`src/rtl/spi_rx_front_if.sv`:
```
// Handshake/bus bundle between an SPI receive front-end and its driver/consumer.
// The slave side is the receiver; the master side drives the raw SPI pins and i_rd.
interface spi_rx_front_if #(
    parameter int DATA_W = 8
);
    logic              i_sck;
    logic              i_cs_n;
    logic              i_mosi;
    logic              i_rd;
    logic              o_sck_detect;
    logic [DATA_W-1:0] o_data;
    logic              o_valid;
    logic              o_busy;
    logic              o_ovr;
    logic              o_frm_err;

    modport slave (
        input  i_sck, i_cs_n, i_mosi, i_rd,
        output o_sck_detect, o_data, o_valid, o_busy, o_ovr, o_frm_err
    );

    modport master (
        output i_sck, i_cs_n, i_mosi, i_rd,
        input  o_sck_detect, o_data, o_valid, o_busy, o_ovr, o_frm_err
    );
endinterface

```
`src/rtl/spi_rx_front.sv`:
```
// SPI slave receive front-end: synchronises SCK/CS_n/MOSI, strobes each sample
// edge, assembles DATA_W-bit words and hands them out with valid/read + overrun.
module spi_rx_front #(
    parameter int DATA_W      = 8,
    parameter int SYNC_STAGES = 2,
    parameter bit CPOL        = 1'b0,
    parameter bit MSB_FIRST   = 1'b1
) (
    input  logic           i_clk,
    input  logic           i_rst,
    spi_rx_front_if.slave  bus
);
    localparam int             CW   = (DATA_W > 1) ? $clog2(DATA_W) : 1;
    localparam logic [CW-1:0]  LAST = CW'(DATA_W - 1);

    typedef enum logic {IDLE, RECV} state_t;

    logic [SYNC_STAGES-1:0] sck_sync, cs_sync, mosi_sync;
    logic                   sck_d;
    logic                   sck_s, cs_s, mosi_s, sample_edge;
    logic [DATA_W-1:0]      shreg, shift_nxt;
    logic [CW-1:0]          cnt;
    state_t                 state;

    logic              sck_detect_q, valid_q, busy_q, ovr_q, frm_err_q;
    logic [DATA_W-1:0] data_q;

    // Synchronisers reset to the idle bus levels so no false edge follows reset.
    always_ff @(posedge i_clk or posedge i_rst) begin
        if (i_rst) begin
            sck_sync  <= {SYNC_STAGES{CPOL}};
            cs_sync   <= '1;
            mosi_sync <= '0;
            sck_d     <= CPOL;
        end else begin
            sck_sync  <= {sck_sync[SYNC_STAGES-2:0], bus.i_sck};
            cs_sync   <= {cs_sync[SYNC_STAGES-2:0], bus.i_cs_n};
            mosi_sync <= {mosi_sync[SYNC_STAGES-2:0], bus.i_mosi};
            sck_d     <= sck_sync[SYNC_STAGES-1];
        end
    end

    assign sck_s       = sck_sync[SYNC_STAGES-1];
    assign cs_s        = cs_sync[SYNC_STAGES-1];
    assign mosi_s      = mosi_sync[SYNC_STAGES-1];
    assign sample_edge = CPOL ? (sck_d & ~sck_s) : (sck_s & ~sck_d);
    assign shift_nxt   = MSB_FIRST ? {shreg[DATA_W-2:0], mosi_s}
                                   : {mosi_s, shreg[DATA_W-1:1]};

    always_ff @(posedge i_clk or posedge i_rst) begin
        if (i_rst) begin
            state        <= IDLE;
            cnt          <= '0;
            shreg        <= '0;
            sck_detect_q <= 1'b0;
            data_q       <= '0;
            valid_q      <= 1'b0;
            busy_q       <= 1'b0;
            ovr_q        <= 1'b0;
            frm_err_q    <= 1'b0;
        end else begin
            sck_detect_q <= 1'b0;
            frm_err_q    <= 1'b0;
            if (valid_q && bus.i_rd)
                valid_q <= 1'b0;
            case (state)
                IDLE: begin
                    if (!cs_s) begin
                        state  <= RECV;
                        busy_q <= 1'b1;
                        cnt    <= '0;
                        shreg  <= '0;
                        ovr_q  <= 1'b0;
                    end
                end
                RECV: begin
                    // CS release wins over a coincident sample edge.
                    if (cs_s) begin
                        state  <= IDLE;
                        busy_q <= 1'b0;
                        if (cnt != '0)
                            frm_err_q <= 1'b1;
                    end else if (sample_edge) begin
                        sck_detect_q <= 1'b1;
                        shreg        <= shift_nxt;
                        if (cnt == LAST) begin
                            cnt <= '0;
                            // A read in the completion cycle frees the slot for the new word.
                            if (!valid_q || bus.i_rd) begin
                                data_q  <= shift_nxt;
                                valid_q <= 1'b1;
                            end else begin
                                ovr_q <= 1'b1;
                            end
                        end else begin
                            cnt <= cnt + 1'b1;
                        end
                    end
                end
                default: state <= IDLE;
            endcase
        end
    end

    assign bus.o_sck_detect = sck_detect_q;
    assign bus.o_data       = data_q;
    assign bus.o_valid      = valid_q;
    assign bus.o_busy       = busy_q;
    assign bus.o_ovr        = ovr_q;
    assign bus.o_frm_err    = frm_err_q;
endmodule

```
`src/flat_wrapper.sv`:
```
// flat-port wrapper written by rule: the top's interface ports become plain ports
module spi_rx_front_flat 
#(
    parameter int DATA_W      = 8,
    parameter int SYNC_STAGES = 2,
    parameter bit CPOL        = 1'b0,
    parameter bit MSB_FIRST   = 1'b1
)
  (i_clk, i_rst, bus_i_sck, bus_i_cs_n, bus_i_mosi, bus_i_rd, bus_o_sck_detect, bus_o_data, bus_o_valid, bus_o_busy, bus_o_ovr, bus_o_frm_err);
  spi_rx_front_if #(.DATA_W(DATA_W)) bus_i ();
  input  logic i_clk;
  input  logic i_rst;
  input wire logic [$bits(bus_i.i_sck)-1:0] bus_i_sck;
  input wire logic [$bits(bus_i.i_cs_n)-1:0] bus_i_cs_n;
  input wire logic [$bits(bus_i.i_mosi)-1:0] bus_i_mosi;
  input wire logic [$bits(bus_i.i_rd)-1:0] bus_i_rd;
  output wire logic [$bits(bus_i.o_sck_detect)-1:0] bus_o_sck_detect;
  output wire logic [$bits(bus_i.o_data)-1:0] bus_o_data;
  output wire logic [$bits(bus_i.o_valid)-1:0] bus_o_valid;
  output wire logic [$bits(bus_i.o_busy)-1:0] bus_o_busy;
  output wire logic [$bits(bus_i.o_ovr)-1:0] bus_o_ovr;
  output wire logic [$bits(bus_i.o_frm_err)-1:0] bus_o_frm_err;
  assign bus_i.i_sck = bus_i_sck;
  assign bus_i.i_cs_n = bus_i_cs_n;
  assign bus_i.i_mosi = bus_i_mosi;
  assign bus_i.i_rd = bus_i_rd;
  assign bus_o_sck_detect = bus_i.o_sck_detect;
  assign bus_o_data = bus_i.o_data;
  assign bus_o_valid = bus_i.o_valid;
  assign bus_o_busy = bus_i.o_busy;
  assign bus_o_ovr = bus_i.o_ovr;
  assign bus_o_frm_err = bus_i.o_frm_err;
  spi_rx_front #(.DATA_W(DATA_W), .SYNC_STAGES(SYNC_STAGES), .CPOL(CPOL), .MSB_FIRST(MSB_FIRST)) u_core (.i_clk(i_clk), .i_rst(i_rst), .bus(bus_i));
endmodule
```
`config.mk`:
```
export PLATFORM = asap7
export DESIGN_NAME = spi_rx_front_flat
export DESIGN_NICKNAME = d
export VERILOG_FILES = /design/src/rtl/spi_rx_front_if.sv /design/src/rtl/spi_rx_front.sv /design/src/flat_wrapper.sv
export SDC_FILE = /design/constraint.sdc
export NUM_CORES = 1
export LEC_CHECK = 0
export BUFFER_PORTS_ARGS = -buffer_cell BUFx2_ASAP7_75t_R
export CAP_MARGIN = 20
export CORE_MARGIN = 1
export CORE_UTILIZATION = 46
export CORNER = WC
export CTS_CLUSTER_DIAMETER = 25
export CTS_CLUSTER_SIZE = 10
export DETAILED_ROUTE_END_ITERATION = 7
export PLACE_DENSITY_LB_ADDON = 0.12
export SLEW_MARGIN = 20
export SYNTH_ARGS = -nofsm -noshare
export SYNTH_HDL_FRONTEND = slang
export SYNTH_SLANG_ARGS = --single-unit
export TNS_END_PERCENT = 50
```
`constraint.sdc`:
```
# times in ps, capacitances in fF
create_clock -name i_clk -period 377 [get_ports i_clk]
set_clock_uncertainty 10 [all_clocks]
set_input_delay 18.85 -clock i_clk [delete_from_list [all_inputs] [get_ports i_clk]]
set_output_delay 18.85 -clock i_clk [all_outputs]
set_load 2 [all_outputs]
```
==> results.json, run 1 <==
{
  "gp_congestion": 0.480,
  "use_m3_pct": 10.1,
  "die_h_um": 8.41,
  "drc": 0,
  "finalSetupViolCount": 0,
  "ff_latch_area_um2": 11.8,
  "tightest_slew_ps": 124,
  "hold_class": "primary input to flop",
  "crit_arrival_ps": 388,
  "outcome": "finished, final reports clean",
  "portBuffers": 18,
  "fin_crit_sh_pct": 94.0,
  "initial_utilization_pct": 47.8,
  "dr_wl_m3_um": 133,
  "reg2reg_depth": 4,
  "synth_area_um2": 18.9,
  "die_x_um": 8.41,
  "nets": 181,
  "core_um2": 39.6,
  "path_depth": 4,
  "track_usage_pct": 5.60,
  "syn_avg_cell_area_um2": 0.177,
  "p_per_area_mw_per_mm2": 6410,
  "path_buf_inv": 0,
  "synthCells": 107,
  "crit_chain": "NOR3x1 -> AND5x2 -> NAND2x2 -> AOI21x1",
  "worstPathMaxFanout": 9,
  "postLayoutSetupSlackWorst_ps": 22.4,
  "synth_top_cell_area_share_pct": 62.1,
  "fin_crit_ps": 355,
  "ir_worst_vdd_v": 0.00199,
  "crit_required_ps": 411,
  "grt_pass1_vias": 1088,
  "cts-root-to-sink-buffers": 2,
  "postCtsSetupBuffers": 0,
  "antennaDiodeCount": 0,
  "synth_area_leaders": "DFFASRHQNx1, AOI21x1, INVx1",
  "wire_per_inst_um": 1.25,
  "power.leakage_uw": 0.212,
  "multi_input_area_um2": 5.35,
  "antenna_left": 0,
  "m2_usage_pct": 11.8,
  "wl_m4_um": 30,
  "crit_type": "flop to flop",
  "cp_slowest_cell": "DFFASRHQNx1",
  "use_m4_pct": 3.30,
  "cts_tree": "built",
  "drt_pass1_iterations": 2,
  "grt_overflow": 0,
  "clock-sinks": 31,
  "busiest_layer": "M2",
  "htree_levels": 2,
  "startpoint_type": "flop",
  "ys_seq_elements": 31,
  "ios": 19,
  "max_clock_freq_ghz": 2.82,
  "path_delay_family": "simple AND/OR/NAND/NOR gates",
  "grt_pass1_wl_um": 481,
  "clock_tree.root_cell": "BUFx2",
  "final_max_slew_viol_count": 0,
  "cts_made_buffers": 5,
  "drt_iter0_drc": 22,
  "drv_cap": 0,
  "clk_pin_slew_worst_paths_ps": 43,
  "endpoint_kind": "flop",
  "max_slew_margin_pct": 61.1,
  "ys_seq_area_share_pct": 62.1,
  "drt-m2-wl_um": 102,
  "area_delta_synth_final_pct": 28.2,
  "core.rowCount": 23,
  "hold_viol_final": 0,
  "yosysTopAreaCell": "DFFASRHQNx1",
  "min_path_cells": 4,
  "grt_max_degree": 20,
  "dr_total_vias": 1166,
  "rsz0062_at_grt": "no",
  "post_drt_via_cell_ratio": 5.25,
  "slowest_delay_ps": 131,
  "wirelength_um": 277,
  "layout-drive-gt1-share_pct": 29.5,
  "synth.distinct_cells": 24,
  "finalSetupTns_ps": 0,
  "pre_cts_ws_ps": 28.4,
  "nFillCells": 225,
  "synth_warnings": 1,
  "dp_hpwl_um": 206,
  "die-area_um2": 70.8,
  "clkLatencyLatePin_ps": 74
}
-- logic make-up after synthesis --
logic type | Yosys count | synth area share, %
buffers and inverters | 29 | 9.40
AO/OA/AOI/OAI | 21 | 14.3
AND/OR/NAND/NOR | 24 | 13.3
flip-flops | 31 | 62.1
adder cells (fa/ha/maj) | 1 | 0.693
other | 1 | 0.231
-- per-layer routing --
| metal | share of wire (%) | vias up |
|---|---|---|
| M1 | - | 455 |
| M5 | 3.6 | 0 |
| M6 | 0 | 0 |
| M3 | 48 | 55 |
| M2 | 37 | 643 |
| M7 | 0 | - |
| M4 | 11 | 13 |
-- through the flow --
| step | instance area (um2) | std cells | power (uW) | util (%) | hold slack (ps) |
|---|---|---|---|---|---|
| floorplan | 20.2 | 137 | 98.8 | - | -10.0 |
| global placement | 22.6 | 202 | 105 | 57.1 | 15.7 |
| detailed placement | 22.6 | 202 | 106 | 57.1 | 15.8 |
| CTS | 24.3 | 222 | 157 | 61.3 | 3.82 |
| global route | 24.3 | 222 | 161 | 61.3 | 0.0870 |
| finish | 24.3 | 222 | 156 | 61.3 | 6.72 |
-- flip-flops by register name, summed over array words and instances, names as in the netlist, 2 cells and up --
| signal | cells |
|---|---|
| u_core.bus.o_data | 8 |
| u_core.shreg | 7 |
| u_core.cnt | 3 |
| u_core.cs_sync | 2 |
| u_core.mosi_sync | 2 |
| u_core.sck_sync | 2 |
-- power breakdown --
part	switching (uW)	total (uW)	leakage (uW)	internal [uW]
Sequential	8.62	76.8	0.0738	68.1
Combinational	15.0	28.6	0.126	13.5
Clock	23.8	50.3	0.0123	26.4
-- layout by cell type, fill, tap and decap left out --
cell and n:
BUFx2 40, DFFASRHQNx1 31, TIEHIx1 31, INVx1 23, AND3x1 11, AOI21x1 10
OAI22x1 7, OR3x1 4, OR2x2 2, INVx2 2, BUFx8 2, NOR3x1 1
AND5x2 1, NAND2x2 1, INVx3 1, AO21x1 1, AND4x1 1, OA222x2 1
MAJx2 1, AND2x2 1, OR5x1 1, AOI22x1 1, AND5x1 1, OAI21x1 1
-- final cells by class --
type / count / share of cell area (%)
Clock buffer: 8 / 3.25
Multi-Input combinational cell: 46 / 22.1
Tap cell: 46 / 5.53
Timing Repair Buffer: 34 / 10.2
Inverter: 26 / 4.93
Tie cell: 31 / 5.59
Sequential cell: 31 / 48.4
-- cells in the mapped netlist, drive strengths merged --
library cell and count:
BUF 3, TIEHI 1, OR3 4, NOR3 1, OA222 1, DFFASRHQN 31, AND3 11, OR5 1
NAND2 1, AND5 2, AND2 1, OAI21 1, AO21 1, AND4 1, OR2 2, OAI22 7
AOI22 1, INV 26, MAJ 1, AOI21 10
-- worst paths after layout --
check	start	slack (ps)	to
max in group asynchronous	i_rst	222	u_core.bus.o_data[2]
max	u_core.cnt[1]	22	u_core.bus.o_data[6]
min in group asynchronous	i_rst	7	u_core.shreg[4]
max reg2reg	u_core.cnt[1]	22	u_core.bus.o_data[6]
min reg2reg	u_core.mosi_sync[0]	57	u_core.mosi_sync[1]
min	bus_i_mosi	7	u_core.mosi_sync[0]
-- worst register-to-register path, stage by stage, from the launching register on --
cell	delay (ps)
DFFASRHQNx1	131
NOR3x1	32
AND5x2	84
NAND2x2	42
AOI21x1	26
-- repair_timing --
item,in CTS,in global routing
resized for setup,0,0
endpoints found under the hold margin,22,0
hold buffers,12,0
No activity file was read; power rests on OpenSTA's default activity.
==> run 2: changes to the inputs <==
--- a/config.mk
+++ b/config.mk
@@ -14,6 +14,7 @@
 export CTS_CLUSTER_SIZE = 10
 export DETAILED_ROUTE_END_ITERATION = 7
 export PLACE_DENSITY_LB_ADDON = 0.12
+export RECOVER_POWER = 25
 export SLEW_MARGIN = 20
 export SYNTH_ARGS = -nofsm -noshare
 export SYNTH_HDL_FRONTEND = slang
==> run 2 against run 1 <==
Effect of this change:
- clock power hardly changed
- core utilization barely moved
- power hardly changed
- critical path type unchanged
- largest cell class unchanged
- largest power group unchanged
==> results.json, run 2 (synthesized netlist as in run 1, its figures left out) <==
{
  "busiest_layer": "M2",
  "layout-drive-gt1-share_pct": 29.0,
  "dr_total_vias": 1166,
  "initial_utilization_pct": 47.8,
  "use_m4_pct": 3.30,
  "multi_input_area_um2": 5.35,
  "hold_end": "u_core.mosi_sync[0]",
  "rsz0062_at_grt": "no",
  "hp-start": "bus_i_mosi",
  "worstPathMaxFanout": 9,
  "reg2reg_depth": 4,
  "die_h_um": 8.41,
  "fin_crit_sh_pct": 94.0,
  "timing.rr.end": "u_core.bus.o_data[6]",
  "wl_m4_um": 30,
  "finalSetupViolCount": 0,
  "wire_per_inst_um": 1.25,
  "die_x_um": 8.41,
  "clk_pin_slew_worst_paths_ps": 43,
  "drt_pass1_iterations": 2,
  "crit_required_ps": 411,
  "max_clock_freq_ghz": 2.82,
  "core.rowCount": 23,
  "antenna_left": 0,
  "layout_common_cells": "BUFx2, DFFASRHQNx1, TIEHIx1, INVx1, AND3x1",
  "ios": 19,
  "htree_levels": 2,
  "drt-m2-wl_um": 102,
  "min_path_cells": 4,
  "crit_arrival_ps": 388,
  "hold_class": "primary input to flop",
  "portBuffers": 18,
  "endpoint_kind": "flop",
  "track_usage_pct": 5.60,
  "drc": 0,
  "dp_hpwl_um": 206,
  "cts_tree": "built",
  "m2_usage_pct": 11.8,
  "max_slew_margin_pct": 23.0,
  "use_m3_pct": 10.1,
  "largest_reg_flops": 8,
  "cts-root-to-sink-buffers": 2,
  "power.leakage_uw": 0.212,
  "p_per_area_mw_per_mm2": 6420,
  "dr_wl_m3_um": 133,
  "grt_overflow": 0,
  "area_delta_synth_final_pct": 28.1,
  "clock-sinks": 31,
  "nets": 181,
  "clkLatencyLatePin_ps": 74,
  "fin_crit_ps": 355,
  "hold_viol_final": 0,
  "r2r_slack_ps": 22,
  "post_drt_via_cell_ratio": 5.25,
  "layout_commonest_cell": "BUFx2",
  "r2r_start": "u_core.cnt[1]",
  "core_um2": 39.6,
  "cts_resized": 0,
  "ff_latch_area_um2": 11.8,
  "grt_pass1_wl_um": 481,
  "cts_made_buffers": 5,
  "crit_start": "u_core.cnt[1]",
  "tightest_slew_ps": 246,
  "gp_congestion": 0.480,
  "dpl_cell_area_um2": 22.6,
  "ir_worst_vdd_v": 0.00199,
  "clock_tree.root_cell": "BUFx2",
  "finalSetupTns_ps": 0,
  "antennaDiodeCount": 0,
  "crit_type": "flop to flop",
  "drt_iter0_drc": 22,
  "drv_cap": 0,
  "die-area_um2": 70.8,
  "startpoint_type": "flop",
  "final_max_slew_viol_count": 0,
  "outcome": "finished, final reports clean",
  "grt_max_degree": 20,
  "grt_pass1_vias": 1088,
  "nFillCells": 224,
  "final_cell_area_um2": 24.2,
  "wirelength_um": 277
}
run 2: cell count changes in the layout (fill, tap and decap cells not counted):
cell and delta:
INVx1 +1, INVx2 -1
run 2: area by class of cell:
| cell class | count | area share [%] |
|---|---|---|
| Clock buffer | 8 | 3.25 |
| Inverter | 26 | 4.87 |
| Multi-Input combinational cell | 46 | 22.1 |
| Sequential cell | 31 | 48.5 |
| Tap cell | 46 | 5.53 |
| Tie cell | 31 | 5.59 |
| Timing Repair Buffer | 34 | 10.2 |
run 2: where the power goes:
| group | internal [uW] | switching (uW) | leakage, uW | total (uW) |
|---|---|---|---|---|
| clock | 26.4 | 23.8 | 0.0123 | 50.3 |
| combinational | 13.5 | 15.0 | 0.126 | 28.5 |
| sequential | 68.1 | 8.62 | 0.0738 | 76.8 |
run 2: what timing repair did:
action | in CTS | in global routing
setup endpoints to repair | 0 | 0
setup buffers | 0 | 0
hold endpoints to repair | 22 | 0
hold buffers | 12 | 0
run 2: worst max-delay path, cell delays in order (launching register included):
cell         delay, ps
DFFASRHQNx1        131
NOR3x1              32
AND5x2              84
NAND2x2             41
AOI21x1             25
run 2: worst max-delay path by stage:
stage	end	slack, ps	cells after the start
2_1_floorplan	u_core.shreg[0]	44	6
3_3_place_gp	u_core.bus.o_data[0]	36	4
3_5_place_dp	u_core.bus.o_data[4]	28	4
4_1_cts	u_core.bus.o_data[4]	22	4
5_1_grt	u_core.bus.o_data[4]	9	4
6_report	u_core.bus.o_data[6]	22	4
run 2: metrics by stage:
step / total power [uW] / worst slack [ps] / instances / util (%) / hold slack [ps]
6_report: 156 / 22.4 / 222 / 61.3 / 6.72
5_1_grt: 161 / 8.68 / 222 / 61.3 / 0.0870
4_1_cts: 157 / 22.1 / 222 / 61.3 / 3.82
3_5_place_dp: 106 / 28.4 / 202 / 57.1 / 15.8
3_3_place_gp: 105 / 36.1 / 202 / 57.1 / 15.7
2_1_floorplan: 98.8 / 43.9 / 137 / - / -10.0
run 2: layer usage:
layer | part of all wire [%] | vias to the layer above
M7 | 0 | -
M6 | 0 | 0
M5 | 3.6 | 0
M4 | 11 | 13
M3 | 48 | 55
M2 | 37 | 643
M1 | - | 455
==> run 3: changes to the inputs <==
--- a/config.mk
+++ b/config.mk
@@ -5,14 +5,14 @@
 export SDC_FILE = /design/constraint.sdc
 export NUM_CORES = 1
 export LEC_CHECK = 0
-export BUFFER_PORTS_ARGS = -buffer_cell BUFx2_ASAP7_75t_R
 export CAP_MARGIN = 20
-export CORE_MARGIN = 1
 export CORE_UTILIZATION = 46
 export CORNER = WC
 export CTS_CLUSTER_DIAMETER = 25
 export CTS_CLUSTER_SIZE = 10
 export DETAILED_ROUTE_END_ITERATION = 7
+export DONT_BUFFER_PORTS = 1
+export HOLD_SLACK_MARGIN = 10.0
 export PLACE_DENSITY_LB_ADDON = 0.12
 export RECOVER_POWER = 25
 export SLEW_MARGIN = 20
==> run 3 against run 2 <==
Effect of this change:
- power decreased by 2.1%
- first-iteration DRC count decreased by 4.5%
- count of clock-buffer cells in the layout unchanged
- final area decreased by 3.2%
- global-route usage decreased by 0.081 points
- wire length increased by 1.4%
- register-to-register slack about the same
- worst setup slack got worse by 0.76 ps
- fmax decreased by 0.21%
- sequential share of layout area increased by 1.6 points
- via count decreased by 3.2%
- highest routed layer unchanged
- critical path depth unchanged
- largest cell class unchanged
==> results.json, run 3 (synthesized netlist as in run 1, its figures left out) <==
{
  "grt_pass1_wl_um": 470,
  "max_slew_margin_pct": 36.2,
  "largest_reg_flops": 8,
  "reg2reg_depth": 4,
  "clkLatencyLatePin_ps": 74,
  "drt-m2-wl_um": 108,
  "drt_iter0_drc": 21,
  "path_delay_family": "simple AND/OR/NAND/NOR gates",
  "drt_pass1_iterations": 2,
  "slowest_delay_ps": 131,
  "final_max_slew_viol_count": 0,
  "fin_util_pct": 59.3,
  "hold_viol_final": 0,
  "worstPathMaxFanout": 9,
  "min_path_cells": 4,
  "endpoint_kind": "flop",
  "post_drt_via_cell_ratio": 5.35,
  "drv_cap": 0,
  "die-area_um2": 70.8,
  "layout-drive-gt1-share_pct": 24.8,
  "ir_worst_vdd_v": 0.00223,
  "htree_levels": 2,
  "die_h_um": 8.41,
  "p_per_area_mw_per_mm2": 6490,
  "multi_input_area_um2": 5.35,
  "antennaDiodeCount": 0,
  "r2r_start": "u_core.cnt[1]",
  "grt_pass1_vias": 1045,
  "max_clock_freq_ghz": 2.81,
  "crit_type": "flop to flop",
  "core_um2": 39.6,
  "timing.rr.end": "u_core.bus.o_data[3]",
  "grt_max_degree": 32,
  "wirelength_um": 281,
  "cts_made_buffers": 5,
  "dp_hpwl_um": 204,
  "dr_total_vias": 1129,
  "portBuffers": 0,
  "wl_m4_um": 22,
  "track_usage_pct": 5.52,
  "r2r_slack_ps": 22,
  "power_uw": 152,
  "nFillCells": 217,
  "fin_crit_ps": 355,
  "grt_overflow": 0,
  "startpoint_type": "flop",
  "hold_class": "primary input to flop",
  "cp_slowest_cell": "DFFASRHQNx1",
  "crit_chain": "NOR3x1 -> AND5x2 -> NAND2x2 -> AOI21x1",
  "ios": 19,
  "ff_latch_area_um2": 11.8,
  "antenna_left": 0,
  "area_delta_synth_final_pct": 24.0,
  "hp-start": "bus_i_rd",
  "cts-root-to-sink-buffers": 2,
  "power.leakage_uw": 0.194,
  "clock_tree.root_cell": "BUFx2",
  "final_cell_area_um2": 23.5,
  "postCtsSetupBuffers": 0,
  "rsz0062_at_grt": "no",
  "finalSetupViolCount": 0,
  "outcome": "finished, final reports clean",
  "die_x_um": 8.41,
  "nets": 170,
  "finalSetupTns_ps": 0,
  "crit_required_ps": 410,
  "core.rowCount": 23,
  "gp_congestion": 0.472,
  "hold_end": "u_core.bus.o_valid",
  "initial_utilization_pct": 47.8,
  "dr_wl_m3_um": 138,
  "layout_common_cells": "DFFASRHQNx1, TIEHIx1, BUFx2, INVx1, AND3x1",
  "drc": 0,
  "fin_crit_sh_pct": 94.2,
  "dpl_cell_area_um2": 21.2,
  "cts_tree": "built",
  "crit_arrival_ps": 388,
  "wire_per_inst_um": 1.33,
  "clk_pin_slew_worst_paths_ps": 43,
  "clock-sinks": 31,
  "tightest_slew_ps": 204,
  "path_buf_inv": 0
}
==> run 3: cell types whose count changed in the layout (fill, tap and decap cells not counted), sizes merged <==
cell / change
BUF: -11
==> run 3: report_power, final <==
group          total, uW  switching, uW  internal, uW
Combinational       25.2           14.3          10.8
Clock               50.2           23.8          26.4
Sequential          76.9           8.68          68.1
Total                152           46.7           105
==> run 3: repair_timing <==
item                      4_1_cts  5_1_grt
hold endpoints to repair       44        0
hold buffers                   20        0
gates resized for setup         0        0
==> run 3: worst max path at each step <==
| stage | end | slack (ps) | cells after the start | from |
|---|---|---|---|---|
| final | u_core.bus.o_data[3] | 22 | 4 | u_core.cnt[1] |
| after CTS | u_core.bus.o_data[0] | 22 | 4 | u_core.cnt[0] |
| after floorplan | u_core.shreg[0] | 44 | 6 | u_core.cs_sync[1] |
| after global routing | u_core.bus.o_data[3] | 7 | 4 | u_core.cnt[1] |
| after detailed placement | u_core.bus.o_data[0] | 29 | 4 | u_core.cnt[0] |
| after global placement | u_core.bus.o_data[0] | 36 | 4 | u_core.cnt[1] |
==> run 3: routing by layer <==
metal,up-vias,share of wire (%),track usage [%]
M1,433,-,-
M2,640,38,12.1
M3,44,49,9.82
M4,12,7.8,2.46
M5,0,4.3,3.21
M6,0,0,0
M7,-,0,0
==> run 3: layout make-up <==
cell class | count | area share (%)
tie cells | 31 | 5.78
multi-input cells | 46 | 22.8
clock buffers | 8 | 3.36
repair buffers | 23 | 7.15
well taps | 46 | 5.72
flip-flops and latches | 31 | 50.1
inverters | 26 | 5.10
==> run 3: worst register-to-register path: stages, from the launching register on <==
cell and delay [ps]:
DFFASRHQNx1 131, NOR3x1 32, AND5x2 84, NAND2x2 42
AOI21x1 26
==> run 3: metrics by stage <==
stage | setup slack, ps | instances | hold slack [ps]
floorplan | 43.9 | 137 | -10.0
detailed placement | 29.4 | 183 | -9.95
global placement | 35.6 | 183 | -9.96
global route | 7.00 | 211 | 18.3
CTS | 22.5 | 211 | 16.3
finish | 21.7 | 211 | 18.0
